===== config.mk =====
export PLATFORM = ihp-sg13g2
export DESIGN_NAME = dot_chunk_feeder
export DESIGN_NICKNAME = d
export VERILOG_FILES = /design/src/rtl/dot_chunk_feeder_pkg.sv /design/src/rtl/dot_chunk_feeder_chunk_lane_mask.sv /design/src/rtl/dot_chunk_feeder.sv
export SDC_FILE = /design/constraint.sdc
export NUM_CORES = 1
export LEC_CHECK = 0
export ABC_CLOCK_PERIOD_IN_PS = 2800
export BUFFER_PORTS_ARGS = -buffer_cell sg13g2_buf_2
export CORE_MARGIN = 30
export CORE_UTILIZATION = 45
export DETAILED_ROUTE_END_ITERATION = 10
export GPL_ROUTABILITY_DRIVEN = 0
export PLACE_DENSITY = 0.79
export SYNTH_ARGS = -nofsm -noshare
export SYNTH_HDL_FRONTEND = slang
export SYNTH_SLANG_ARGS = --single-unit
export TNS_END_PERCENT = 5

===== constraint.sdc =====
create_clock -name clk -period 2.8 [get_ports clk]
set_input_delay 0.84 -clock clk [delete_from_list [all_inputs] [get_ports clk]]
set_output_delay 0.84 -clock clk [all_outputs]
set_load 0.1 [all_outputs]

===== src/rtl/dot_chunk_feeder_pkg.sv =====
// Shared definitions for the dot-product feeder and its result collector:
// default geometry, FSM state encoding and chunk-count helpers.
package dot_chunk_feeder_pkg;

  localparam int DEF_ELEMENT_WIDTH    = 32;
  localparam int DEF_NO_OF_UNITS      = 8;
  localparam int DEF_CHUNK_ADDR_WIDTH = 5;
  localparam int DEF_FLUSH_BEATS      = 2;
  localparam int DEF_MAX_ELEMENTS     = DEF_NO_OF_UNITS << DEF_CHUNK_ADDR_WIDTH;

  localparam logic [2:0] ST_IDLE     = 3'd0;
  localparam logic [2:0] ST_FETCH    = 3'd1;
  localparam logic [2:0] ST_FLUSH    = 3'd2;
  localparam logic [2:0] ST_WAIT_FIN = 3'd3;
  localparam logic [2:0] ST_DONE     = 3'd4;

  // Number of chunks needed to cover num elements, den elements per chunk.
  function automatic logic [31:0] ceil_div(input logic [31:0] num, input logic [31:0] den);
    return (num + den - 32'd1) / den;
  endfunction

  // Element count limited to what the chunk RAMs can hold.
  function automatic logic [31:0] clamp_total(input logic [31:0] num, input logic [31:0] max_el);
    return (num > max_el) ? max_el : num;
  endfunction

endpackage


===== src/rtl/dot_chunk_feeder_chunk_lane_mask.sv =====
// Zeroes every lane of a chunk whose global element index lies at or past
// the job's element count. Purely combinational.
module chunk_lane_mask
  import dot_chunk_feeder_pkg::*;
#(
  parameter int ELEMENT_WIDTH = DEF_ELEMENT_WIDTH,
  parameter int NO_OF_UNITS   = DEF_NO_OF_UNITS,
  parameter int IDX_W         = DEF_CHUNK_ADDR_WIDTH + 1
) (
  input  logic [IDX_W-1:0]                     i_chunk_idx,
  input  logic [31:0]                          i_total,
  input  logic [ELEMENT_WIDTH*NO_OF_UNITS-1:0] i_data,
  output logic [ELEMENT_WIDTH*NO_OF_UNITS-1:0] o_data
);

  logic [31:0] w_base;

  assign w_base = 32'(i_chunk_idx) * 32'(NO_OF_UNITS);

  generate
    for (genvar gi = 0; gi < NO_OF_UNITS; gi++) begin : g_lane
      assign o_data[gi*ELEMENT_WIDTH +: ELEMENT_WIDTH] =
        ((w_base + 32'(gi)) < i_total) ? i_data[gi*ELEMENT_WIDTH +: ELEMENT_WIDTH]
                                        : '0;
    end
  endgenerate

endmodule


===== src/rtl/dot_chunk_feeder.sv =====
// Streams one matrix row and the operand vector, chunk by chunk, from the
// chunk RAMs to the dot-product stage, then two zero flush beats, then waits
// for the consumer's finish and pulses done.
// The beat presented is either the RAM data arriving this cycle (masked) or,
// after a stall, the single holding register. A read is issued only when the
// beat position will be free next cycle, so returned data is never dropped.
module dot_chunk_feeder
  import dot_chunk_feeder_pkg::*;
#(
  parameter int ELEMENT_WIDTH    = DEF_ELEMENT_WIDTH,
  parameter int NO_OF_UNITS      = DEF_NO_OF_UNITS,
  parameter int CHUNK_ADDR_WIDTH = DEF_CHUNK_ADDR_WIDTH,
  parameter int FLUSH_BEATS      = DEF_FLUSH_BEATS
) (
  input  logic                                 clk,
  input  logic                                 reset,
  input  logic                                 start,
  input  logic [31:0]                          total,
  input  logic                                 I_am_ready,
  input  logic                                 finish,
  output logic                                 mem_rd_en,
  output logic [CHUNK_ADDR_WIDTH-1:0]          mem_rd_addr,
  input  logic [ELEMENT_WIDTH*NO_OF_UNITS-1:0] row_rd_data,
  input  logic [ELEMENT_WIDTH*NO_OF_UNITS-1:0] vec_rd_data,
  output logic [ELEMENT_WIDTH*NO_OF_UNITS-1:0] first_row_plus_additional,
  output logic [ELEMENT_WIDTH*NO_OF_UNITS-1:0] vector2,
  output logic                                 outsider_read_now,
  output logic                                 busy,
  output logic                                 done,
  output logic                                 total_clamped
);

  localparam int BW       = ELEMENT_WIDTH * NO_OF_UNITS;
  localparam int CNT_W    = CHUNK_ADDR_WIDTH + 1;
  localparam int FW       = $clog2(FLUSH_BEATS + 1);
  localparam int MAX_ELEM = NO_OF_UNITS << CHUNK_ADDR_WIDTH;

  logic [2:0]                  r_state;
  logic [31:0]                 r_total;
  logic [CNT_W-1:0]            r_n_chunks;
  logic [CNT_W-1:0]            r_beat_cnt;
  logic [FW-1:0]               r_flush_cnt;
  logic                        r_fin_seen;
  logic                        r_clamped;
  logic [CHUNK_ADDR_WIDTH-1:0] r_rd_addr;
  logic                        r_rd_done;
  logic                        r_inflight;
  logic                        r_hold_valid;
  logic [BW-1:0]               r_hold_row;
  logic [BW-1:0]               r_hold_vec;

  logic [31:0]      w_total_cl;
  logic [CNT_W-1:0] w_n_chunks;
  logic             w_start_acc;
  logic             w_data_beat;
  logic             w_beat_valid;
  logic             w_xfer;
  logic             w_issue;
  logic             w_last_data;
  logic             w_last_flush;
  logic             w_last_addr;
  logic [BW-1:0]    w_row_masked;
  logic [BW-1:0]    w_vec_masked;

  assign w_total_cl  = clamp_total(total, 32'(MAX_ELEM));
  assign w_n_chunks  = CNT_W'(ceil_div(w_total_cl, 32'(NO_OF_UNITS)));
  assign w_start_acc = (r_state == ST_IDLE) && start;

  assign w_data_beat  = (r_state == ST_FETCH) && (r_hold_valid || r_inflight);
  assign w_beat_valid = w_data_beat || (r_state == ST_FLUSH);
  assign w_xfer       = w_beat_valid && I_am_ready;

  // Slot rule: the beat position is empty now, or it empties at this edge.
  assign w_issue = (r_state == ST_FETCH) && !r_rd_done && (r_n_chunks != '0) &&
                   (!w_data_beat || w_xfer);

  assign w_last_data  = (r_beat_cnt == (r_n_chunks - CNT_W'(1)));
  assign w_last_flush = (r_flush_cnt == FW'(FLUSH_BEATS - 1));
  assign w_last_addr  = (CNT_W'(r_rd_addr) == (r_n_chunks - CNT_W'(1)));

  // Chunk being presented is always the next one to transfer (in-order reads).
  chunk_lane_mask #(
    .ELEMENT_WIDTH(ELEMENT_WIDTH), .NO_OF_UNITS(NO_OF_UNITS), .IDX_W(CNT_W)
  ) u_row_mask (
    .i_chunk_idx(r_beat_cnt), .i_total(r_total), .i_data(row_rd_data), .o_data(w_row_masked)
  );

  chunk_lane_mask #(
    .ELEMENT_WIDTH(ELEMENT_WIDTH), .NO_OF_UNITS(NO_OF_UNITS), .IDX_W(CNT_W)
  ) u_vec_mask (
    .i_chunk_idx(r_beat_cnt), .i_total(r_total), .i_data(vec_rd_data), .o_data(w_vec_masked)
  );

  assign mem_rd_en                 = w_issue;
  assign mem_rd_addr               = r_rd_addr;
  assign outsider_read_now         = w_beat_valid;
  assign first_row_plus_additional = r_hold_valid ? r_hold_row : (r_inflight ? w_row_masked : '0);
  assign vector2                   = r_hold_valid ? r_hold_vec : (r_inflight ? w_vec_masked : '0);
  assign busy                      = (r_state != ST_IDLE);
  assign done                      = (r_state == ST_DONE);
  assign total_clamped             = r_clamped;

  // Job sequencing: accept start, count data and flush beats, await finish.
  always_ff @(posedge clk) begin
    if (!reset) begin
      r_state     <= ST_IDLE;
      r_total     <= '0;
      r_n_chunks  <= '0;
      r_beat_cnt  <= '0;
      r_flush_cnt <= '0;
      r_fin_seen  <= 1'b0;
      r_clamped   <= 1'b0;
    end else begin
      case (r_state)
        ST_IDLE: begin
          if (start) begin
            r_state     <= ST_FETCH;
            r_total     <= w_total_cl;
            r_n_chunks  <= w_n_chunks;
            r_clamped   <= (total > 32'(MAX_ELEM));
            r_beat_cnt  <= '0;
            r_flush_cnt <= '0;
            r_fin_seen  <= 1'b0;
          end
        end
        ST_FETCH: begin
          if (r_n_chunks == '0) begin
            r_state <= ST_DONE;
          end else if (w_xfer) begin
            if (w_last_data) r_state <= ST_FLUSH;
            else             r_beat_cnt <= r_beat_cnt + CNT_W'(1);
          end
        end
        ST_FLUSH: begin
          if (finish) r_fin_seen <= 1'b1;
          if (w_xfer) begin
            if (w_last_flush) r_state <= ST_WAIT_FIN;
            else              r_flush_cnt <= r_flush_cnt + FW'(1);
          end
        end
        ST_WAIT_FIN: begin
          if (finish || r_fin_seen) r_state <= ST_DONE;
        end
        ST_DONE: r_state <= ST_IDLE;
        default: r_state <= ST_IDLE;
      endcase
    end
  end

  // Read address generation; the address parks on the last chunk, never wraps.
  always_ff @(posedge clk) begin
    if (!reset) begin
      r_rd_addr  <= '0;
      r_rd_done  <= 1'b0;
      r_inflight <= 1'b0;
    end else begin
      r_inflight <= w_issue;
      if (w_start_acc) begin
        r_rd_addr <= '0;
        r_rd_done <= 1'b0;
      end else if (w_issue) begin
        if (w_last_addr) r_rd_done <= 1'b1;
        else             r_rd_addr <= r_rd_addr + CHUNK_ADDR_WIDTH'(1);
      end
    end
  end

  // Holding register: captures an arriving chunk the consumer did not take.
  always_ff @(posedge clk) begin
    if (!reset) begin
      r_hold_valid <= 1'b0;
      r_hold_row   <= '0;
      r_hold_vec   <= '0;
    end else if (w_xfer) begin
      r_hold_valid <= 1'b0;
    end else if (r_inflight && !r_hold_valid) begin
      r_hold_valid <= 1'b1;
      r_hold_row   <= w_row_masked;
      r_hold_vec   <= w_vec_masked;
    end
  end

endmodule

# [Word-level counts from Yosys, hierarchy flattened]
# Cells that the tools add are included.
[totals] regBits=571 inputBits=549 output_inout_bits=522 wordCells=127
[classes] n_addsub=13 magnitude_cmp=9 eq_ne=18 mux=41 bitwise=3 n_reduce_logical=30
[ops] operator="two-way mux 256 bit" n=4
[ops] operator="two-way mux 32 bit" n=17
[ops] operator="< comparator 32 bit" n=5
[ops] operator="< comparator 10 x 32 -> 1 bit" n=2
[ops] operator="adder 9 x 3 -> 10 bit (second input constant)" n=4
[ops] operator="greater-than comparator 32 x 9 -> 1 bit (second input constant)" n=1
[ops] operator="< comparator 9 x 32 -> 1 bit" n=1
[ops] operator="two-way mux 6 bit" n=4
[ops] operator="two-way mux 3 bit" n=7
[ops] operator="adder 9 x 2 -> 10 bit (second input constant)" n=2
[ops] operator="!= test 2 bit (second input constant)" n=9
[ops] operator="case mux 3 bit (4 select lines)" n=1
[ops] operator="case mux 6 bit (2 select lines)" n=1
[ops] operator="adder 9 x 1 -> 10 bit (second input constant)" n=1
[ops] operator="adder 9 x 4 -> 9 bit (second input constant)" n=1
[ops] operator="subtractor 9 x 1 -> 9 bit (second input constant)" n=1
[ops] operator="AND reduction 2 bit" n=4
[ops] operator="logical AND 1 bit" n=7
[ops] operator="adder 6 x 1 -> 6 bit (second input constant)" n=1
[ops] operator="equality test 3 x 2 -> 1 bit (second input constant)" n=2
[ops] operator="equality test 5 x 6 -> 1 bit" n=1
[ops] operator="equality test 6 bit" n=1
[ops] operator="zero test 6 bit" n=1
[ops] operator="two-way mux 2 bit" n=3
[ops] operator="22 further kinds" n=33

# [Longest topological paths before layout]
# Gate-level depths: netlist of run 1.
[depth] word_depth=7 ltp_mapped=12 depth_no_buf=8

# [Modules after synthesis]
# A second synthesis of run 1 with hierarchy kept.
[hier_totals] cells_unflattened=4926 area_unflattened_um2=64111.7
[modules_own_cells] mod="dot_chunk_feeder" n_inst=1 cells_each=4230 area_each_um2=57427.4 seq_area_each_um2=26845.9
[modules_own_cells] mod="chunk_lane_mask" n_inst=2 cells_each=348 area_each_um2=3342.1 seq_area_each_um2=0.0

# [Worst setup path after synthesis of run 1]
# OpenSTA, ideal clock, no wires.
[synth_path] kind="register -> output" start="register r_beat_cnt[4]" end="output first_row_plus_additional[160]" arrival_ns=1.961 setup_slack_ns=-0.001 path_stages_with_launch=13 path_cell_list="dfrbpq_1 buf_8 nand2b_1 buf_2 and4_1 a221oi_1 buf_2 and2_1 a221oi_1 buf_8 buf_16 buf_16 o21ai_1"
[synth_via] elab_chain_len=5
[synth_rtl] item="start: declaration" line="dot_chunk_feeder.sv:41" source="logic [CNT_W-1:0] r_beat_cnt;"
[synth_rtl] item="start signal: assignment" line="dot_chunk_feeder.sv:131" source="else r_beat_cnt <= r_beat_cnt + CNT_W'(1);"
[synth_rtl] item="adder 9 x 3 -> 10 bit" line="dot_chunk_feeder_chunk_lane_mask.sv:23" source="((w_base + 32'(gi)) < i_total) ? i_data[gi*ELEMENT_WIDTH +: ELEMENT_WIDTH]"
[synth_rtl] item="< comparator 32 bit" line="dot_chunk_feeder_chunk_lane_mask.sv:23"
[synth_rtl] item="two-way mux 32 bit" line="dot_chunk_feeder_chunk_lane_mask.sv:23"
[synth_rtl] item="two-way mux 256 bit (2 in series)" line="dot_chunk_feeder.sv:97" source="assign first_row_plus_additional = r_hold_valid ? r_hold_row : (r_inflight ? w_row_masked : '0);"
[synth_rtl] item="end: declaration" line="dot_chunk_feeder.sv:25" source="output logic [ELEMENT_WIDTH*NO_OF_UNITS-1:0] first_row_plus_additional,"
# Every way passes these cells.

# [Worst setup path after layout of run 1]
[layout_path] start="register r_total[7]" end="output vector2[117]"
[layout_via] elab_chain_len=4
[layout_rtl] item="start: declaration" line="dot_chunk_feeder.sv:39" source="logic [31:0] r_total;"
[layout_rtl] item="start signal: assignment" line="dot_chunk_feeder.sv:118" source="r_total <= w_total_cl;"
[layout_rtl] item="< comparator 32 bit" line="dot_chunk_feeder_chunk_lane_mask.sv:23"
[layout_rtl] item="two-way mux 32 bit" line="dot_chunk_feeder_chunk_lane_mask.sv:23"
[layout_rtl] item="two-way mux 256 bit (2 in series)" line="dot_chunk_feeder.sv:98" source="assign vector2 = r_hold_valid ? r_hold_vec : (r_inflight ? w_vec_masked : '0);"
[layout_rtl] item="end: declaration" line="dot_chunk_feeder.sv:26" source="output logic [ELEMENT_WIDTH*NO_OF_UNITS-1:0] vector2,"
# Every way passes these cells.

==> results.md, run 1 <==
* Status: complete, but fails checks
* Failing checks: fanout limit, setup timing
* Clk pwr share at 33.6%
* Max-fanout violation count at 1
* # clock sinks at 548
* Synthesized area at ~0.06 mm²
* Root Buffer: buf_16
* Max Fanout on Critical Path at 8
* Worst Clk Skew at approximately 36 ps
* Full die area at 0.183 mm²
* CP cell instances: nand2b_2, o21ai_1, a221oi_1, buf_2, buf_1, a221oi_1, buf_8, buf_16, buf_8, buf_4, o21ai_1, buf_16
* Placed Instances at 6,070
* Drt pass-1 iters at 5
* Crit path capture type: output port
* Compound-Gate Fraction of Synth Area at 17.4%
* CTS tree: built
* Worst EP required at 1960 ps
* 1st-iter DRT viols at 4,213
* Dpl ws at -276 ps
* Worst path top cell family by delay: buffers and inverters
* Via Count at 41,700
* Pin count of the biggest net entering global routing at 17
* Max-Cap Viols at 0
* Vias in the first global route at 38,900
* Register area share after synthesis at 44.0%
* Initial antenna violation count at 0
* Mux cell area share after synthesis at 0.208%
* Synthesized area per cell at 14.6 µm²
* Inserted Clock Buffers at 86
* Max-slew violation count at 0
* Average wire per standard cell at 39.2 µm
* Proportion of layout cells with a drive suffix above 1 at 23.2%
* Pin slew with the least headroom to its limit at 487 ps
* Worst path max stage delay at 280 ps
* XOR/XNOR Fraction of Synth Area at less than 1%
* Fin. Hold Viols at 0
* Wl on Metal2 at 115,000 µm
* Final worst slack at -155 ps
* HPWL after detailed placement at 188,000 µm
* Crit path kind: reg -> out
* Switching share of total power at 23.1%
* Slowest-stage cell, CP: o21ai_1
* Cell area after layout at between 0.09 and 0.1 mm²
* Chip height at 428 µm
* Rows at 97
* DR WL Metal3 at roughly 98,000 µm
* Crit start category: register
* Placement Cell Area at 0.0934 mm²
* Uppermost layer routed: Metal5
* Cts hold-fix bufs at 0
* Reg2reg setup slack at 300 ps
* Fmax at 338 MHz
* Distinct cells, synth at 35
* Commonest cells after routing, fill and taps aside: 851 x nand2_1, 847 x o21ai_1, 720 x nand3_1, 647 x buf_2, 629 x buf_16
* DRC Markers at 0
* GRT Overall Usage at between 10% and 20%
* Final Setup Violations at 271
* Drt total wl at about 240,000 µm
* Area Overhead vs Synth at 63.4%
* Yosys warns at 1
* Final Util at approximately 74%
* NumNets Final at 6,744
* Hold Crit Class: reg -> reg
* Fin cells at 6,205
* Mapped Cells at 4,190
* Switching power at 5.24 mW
* Initial Util at between 40 and 50%
* Well Taps at 0
* Die Span X at ~430 µm
* P_leak at ~3600 nW
* Inserted Diodes at 0
* Top post-synthesis cells by area: dfrbpq_1 44%, o21ai_1 13%, nand3_1 11%, nand2_1 10%, a21o_1 4.1%
* PortBufs at 1,070
* Data arrival, critical path at 2120 ps
* Slew HR at 80.6%
* Largest family of logic cells by synthesized area: simple AND/OR/NAND/NOR gates
* I/O pins at 1,071
* DR vias/cell at about 6.7
* Max Root-Sink Buffers at 3
* Cell Pwr Density at 228 mW/mm²
* Yosys top cell area share at a little over two fifths
* Clock-pin slew on the worst setup and hold paths at 20 ps
* Register bit total from synthesis at 548
* Commonest non-fill, non-tap cell in the layout: nand2_1
* Remaining Overflow, GRT at 0
* Fill cells at slightly below 5,000
* CP bufs+invs at 7
* Period utilization at 106%
* Flop pwr share at about 48%
* Worst IR drop on VDD at between 10 and 15 mV
* Fin crit period at 2960 ps
* Later-pin clock latency in the skew report at 360 ps
* TNS Setup at -12,430 ps
* First-pass GRT wire length at around 330,000 µm
* Core area at 0.135 mm²
* H-tree levels at 4
* RSZ-0062 raised after global routing: yes
* Internal power at 17.5 mW
* Cell taking the most area after synthesis: dfrbpq_1
* Simple-gate area share of the yosys netlist at 28.1%
* Antenna viol nets, final at 0
* Logic pwr share at between 10% and 20%
* Metal4 Wirelength at 28,900 µm
-- power groups by stage --
| stage | registers, mW | logic, mW | clock network (mW) |
|---|---|---|---|
| 2_1_floorplan | 10.9 | 2.69 | 0 |
| 3_3_place_gp | 10.9 | 3.38 | 0 |
| 3_5_place_dp | 10.9 | 3.46 | 0 |
| 4_1_cts | 10.8 | 3.78 | 7.60 |
| 5_1_grt | 10.8 | 4.45 | 7.91 |
| 6_report | 10.8 | 4.24 | 7.64 |
-- cell usage after synthesis, drive strengths merged --
| cell | n |
|---|---|
| mux2 | 7 |
| or3 | 7 |
| nor2 | 40 |
| nand2 | 851 |
| nor2b | 11 |
| nor3 | 18 |
| buf | 486 |
| nand3b | 2 |
| dfrbpq | 548 |
| tiehi | 1 |
| a21oi | 24 |
| and3 | 2 |
| and2 | 208 |
| nor4 | 11 |
| xor2 | 7 |
| and4 | 3 |
| a221oi | 9 |
| or4 | 1 |
| o21ai | 847 |
| nand2b | 12 |
| xnor2 | 11 |
| nand4 | 139 |
| or2 | 4 |
| a21o | 195 |
| nand3 | 720 |
| inv | 16 |
| a22oi | 10 |
-- repair_timing --
action / CTS / global route
gates resized for setup: 209 / 101
endpoints found under the setup margin: 508 / 507
hold endpoints to repair: 0 / 0
setup buffers: 14 / 23
pin swaps: 238 / 90
-- metrics by stage --
step                      power, mW  hold slack, ps
after CTS                      22.2             283
after detailed placement       14.4             275
final                          22.7             279
after global placement         14.3             270
after global routing           23.2             293
after floorplan                13.6             261
-- cells by family after synthesis --
logic type | after synthesis
compound gates | 1085
xor+xnor | 18
buf+inv | 502
flops | 548
mux | 7
other cells | 1
simple gates | 2029
-- state kept, by name (all words and copies together), names as in the netlist --
signal and count:
r_inflight 1, total_clamped 1, r_rd_done 1, r_fin_seen 1, r_hold_vec 256, r_hold_valid 1
mem_rd_addr 5, r_total 9, r_n_chunks 6, r_state 3, r_flush_cnt 2, r_beat_cnt 6
r_hold_row 256
-- layer usage --
| layer | global-route usage [%] | vias up |
|---|---|---|
| Metal5 | 0.116 | - |
| Metal1 | - | 18400 |
| Metal3 | 23.3 | 3337 |
| Metal2 | 39.5 | 19700 |
| Metal4 | 2.85 | 209 |
-- area by class of cell --
cell class	instances	area, µm²	area share, %
Clock buffer	97	4400	4.41
Clock inverter	1	10.9	0.0109
Inverter	16	88.9	0.0892
Multi-Input combinational cell	3139	28300	28.3
Sequential cell	548	26900	26.9
Tie cell	548	3980	3.99
Timing Repair Buffer	1856	36100	36.2
-- path summary, 6_finish.rpt --
path | from | cells after the start | end
setup reg to reg | r_inflight | 11 | r_hold_row[25]
hold / removal | r_hold_row[39] | 2 | r_hold_row[39]
hold reg to reg | r_hold_row[39] | 2 | r_hold_row[39]
setup / recovery | r_total[7] | 12 | vector2[117]
-- worst min-delay path, cell delays in order, from the launching register on --
cell	delay, ps
dfrbpq_1	170
nand2_1	30
o21ai_1	40
(Power assumes the default switching activity.)
==> run 2, diff against run 1 <==
--- a/config.mk
+++ b/config.mk
@@ -7,11 +7,13 @@
 export LEC_CHECK = 0
 export ABC_CLOCK_PERIOD_IN_PS = 2800
 export BUFFER_PORTS_ARGS = -buffer_cell sg13g2_buf_2
+export CORE_ASPECT_RATIO = 1.25
 export CORE_MARGIN = 30
 export CORE_UTILIZATION = 45
 export DETAILED_ROUTE_END_ITERATION = 10
 export GPL_ROUTABILITY_DRIVEN = 0
 export PLACE_DENSITY = 0.79
+export SETUP_SLACK_MARGIN = 0.5
 export SYNTH_ARGS = -nofsm -noshare
 export SYNTH_HDL_FRONTEND = slang
 export SYNTH_SLANG_ARGS = --single-unit
==> run 2 against run 1 <==
Compared with the run above: the flow still finishes with violations (fanout limit, setup timing); flip-flop and latch count unchanged; critical path depth up 1; clock skew down 19 ps; die area up 0.15%; core utilization up 0.49 points; via count up 1.6%; worst setup slack better by 63 ps; non-clock buffer count up 15; clock power about the same; clock-buffer cell count unchanged; sequential share of layout area down 0.057 points; highest routed layer unchanged.
==> results.md, run 2 (same netlist as run 1, synthesis figures left out) <==
* Core area at 0.134 mm² (was 0.135 mm²)
* Initial Util at 45.5% (was 45.3%)
* Initial antenna violation count at 1 (was 0)
* Vias in the first global route at 38,700 (was 38,900)
* First-pass GRT wire length at 338,000 µm (was 329,000 µm)
* Placed Instances at 6,064 (was 6,070)
* Remaining Overflow, GRT at 0 (unchanged)
* Final Setup Violations at 257 (was 271)
* Status: complete, but fails checks (unchanged)
* Worst Clk Skew at 17.2 ps (was 35.7 ps)
* Full die area at 0.184 mm² (was 0.183 mm²)
* Period utilization at 103% (was 106%)
* Final worst slack at -92.1 ps (was -155 ps)
* Slowest-stage cell, CP: o21ai_1 (unchanged)
* CP cell instances: nand2b_2, o21ai_1, and2_2, o21ai_1, buf_1, buf_2, a21oi_2, buf_8, buf_8, buf_8, buf_8, o21ai_1, buf_16 (was nand2b_2, o21ai_1, a221oi_1, buf_2, buf_1, a221oi_1, buf_8, buf_16, buf_8, buf_4, o21ai_1, buf_16)
* Fin. Hold Viols at 0 (unchanged)
* Clock-pin slew on the worst setup and hold paths at 30 ps (was 20 ps)
* Antenna viol nets, final at 0 (unchanged)
* Worst path max stage delay at 210 ps (was 280 ps)
* Well Taps at 0 (unchanged)
* Drt pass-1 iters at 6 (was 5)
* Inserted Diodes at 0 (unchanged)
* Slew HR at 80.4% (was 80.6%)
* Proportion of layout cells with a drive suffix above 1 at 23.1% (was 23.2%)
* I/O pins at 1,071 (unchanged)
* Cts hold-fix bufs at 0 (unchanged)
* Max-slew violation count at 0 (unchanged)
* Dpl ws at -94.2 ps (was -276 ps)
* Area Overhead vs Synth at 63.7% (was 63.4%)
* Cell Pwr Density at 228 mW/mm² (about the same)
* Data arrival, critical path at 2050 ps (was 2120 ps)
* NumNets Final at 6,759 (was 6,744)
* Pin count of the biggest net entering global routing at 17 (unchanged)
* HPWL after detailed placement at 195,000 µm (was 188,000 µm)
* Average wire per standard cell at 40.0 µm (was 39.2 µm)
* PortBufs at 1,070 (unchanged)
* Die Span X at 389 µm (was 428 µm)
* Fin Hold WS at 282 ps (was 279 ps)
* Drt total wl at 248,000 µm (was 243,000 µm)
* Max Root-Sink Buffers at 3 (unchanged)
* GRT Overall Usage at 16.5% (was 16.0%)
* Fin crit period at 2890 ps (was 2960 ps)
* Max-fanout violation count at 1 (unchanged)
* Root Buffer: buf_16 (unchanged)
* H-tree levels at 4 (unchanged)
* Commonest non-fill, non-tap cell in the layout: nand2_1 (unchanged)
* RSZ-0062 raised after global routing: yes (unchanged)
* 1st-iter DRT viols at 4,813 (was 4,213)
* Crit path capture type: output port (unchanged)
* Fill cells at 4,912 (was 4,921)
* Commonest cells after routing, fill and taps aside: 850 x nand2_1, 847 x o21ai_1, 720 x nand3_1, 650 x buf_2, 625 x buf_16 (was 851 x nand2_1, 847 x o21ai_1, 720 x nand3_1, 647 x buf_2, 629 x buf_16)
* Fin cells at 6,220 (was 6,205)
* Pin slew with the least headroom to its limit at 491 ps (was 487 ps)
* Chip height at 472 µm (was 428 µm)
* # clock sinks at 548 (unchanged)
* Hold Crit Class: reg -> reg (unchanged)
* CTS tree: built (unchanged)
* Rows at 108 (was 97)
* Final Util at 74.4% (was 73.9%)
* TNS Setup at -7360 ps (was -12,430 ps)
* Crit path kind: reg -> out (unchanged)
* Crit start category: register (unchanged)
* DR vias/cell at 6.81 (was 6.72)
* Inserted Clock Buffers at 86 (unchanged)
* Worst EP required at 1960 ps (about the same)
* Via Count at 42,300 (was 41,700)
* Most frequent CP cell: buf_8
* P_leak at 3520 nW (was 3570 nW)
* Max Fanout on Critical Path at 8 (unchanged)
* Later-pin clock latency in the skew report at 350 ps (was 360 ps)
* Worst IR drop on VDD at 12.3 mV (was 11.7 mV)
* Max-Cap Viols at 0 (unchanged)
* Failing checks: fanout limit, setup timing (unchanged)
* Fmax at 346 MHz (was 338 MHz)
* DRC Markers at 0 (unchanged)
* Largest regs: r_hold_row (256), r_hold_vec (256), r_total (9) (unchanged)
## run 2: final cells by class
cell class	instances	area [µm²]	area share (%)
timing repair buffer	1871	36300	36.4
multi-input combinational	3139	28200	28.3
sequential	548	26900	26.9
clock buffer	97	4400	4.40
tie	548	3980	3.98
inverter	16	88.9	0.0890
clock inverter	1	10.9	0.0109
## run 2: worst paths after layout
path / from / endpoint / slack (ps) / cells past startpoint
max: r_total[7] / first_row_plus_additional[230] / -90 / 13
min: r_hold_vec[223] / r_hold_vec[223] / 280 / 2
max reg2reg: r_total[6] / r_hold_row[141] / -70 / 30
min reg2reg: r_hold_vec[223] / r_hold_vec[223] / 280 / 2
## run 2: power breakdown
part	internal, mW	switching (mW)
registers	10.8	0.0591
logic	1.68	2.59
clock network	5.03	2.61
## run 2: routing by layer
layer	GRT usage, %	vias to the layer above	wire, µm
Metal1	-	18400	-
Metal2	41.7	20200	120000
Metal3	23.1	3561	96300
Metal4	3.19	125	31000
Metal5	0.0844	-	1220
## run 2: worst max-delay path: cells and delay by family (launching register included)
kind / cells / cell delay, ps
compound gates: 4 / 550
simple gates: 2 / 230
buf+inv: 7 / 730
flops: 1 / 200
## run 2: through the flow
stage               instance area [µm²]  total power [mW]
global placement                  93300              14.3
global route                      99900              23.2
detailed placement                93300              14.4
floorplan                         65000              13.6
finish                            99900              22.7
CTS                               98900              22.2
## run 2: timing repair
| action | CTS | global route |
|---|---|---|
| setup buffers | 19 | 39 |
| endpoints found under the setup margin | 756 | 567 |
| pin swaps | 297 | 84 |
| gates resized for setup | 232 | 80 |
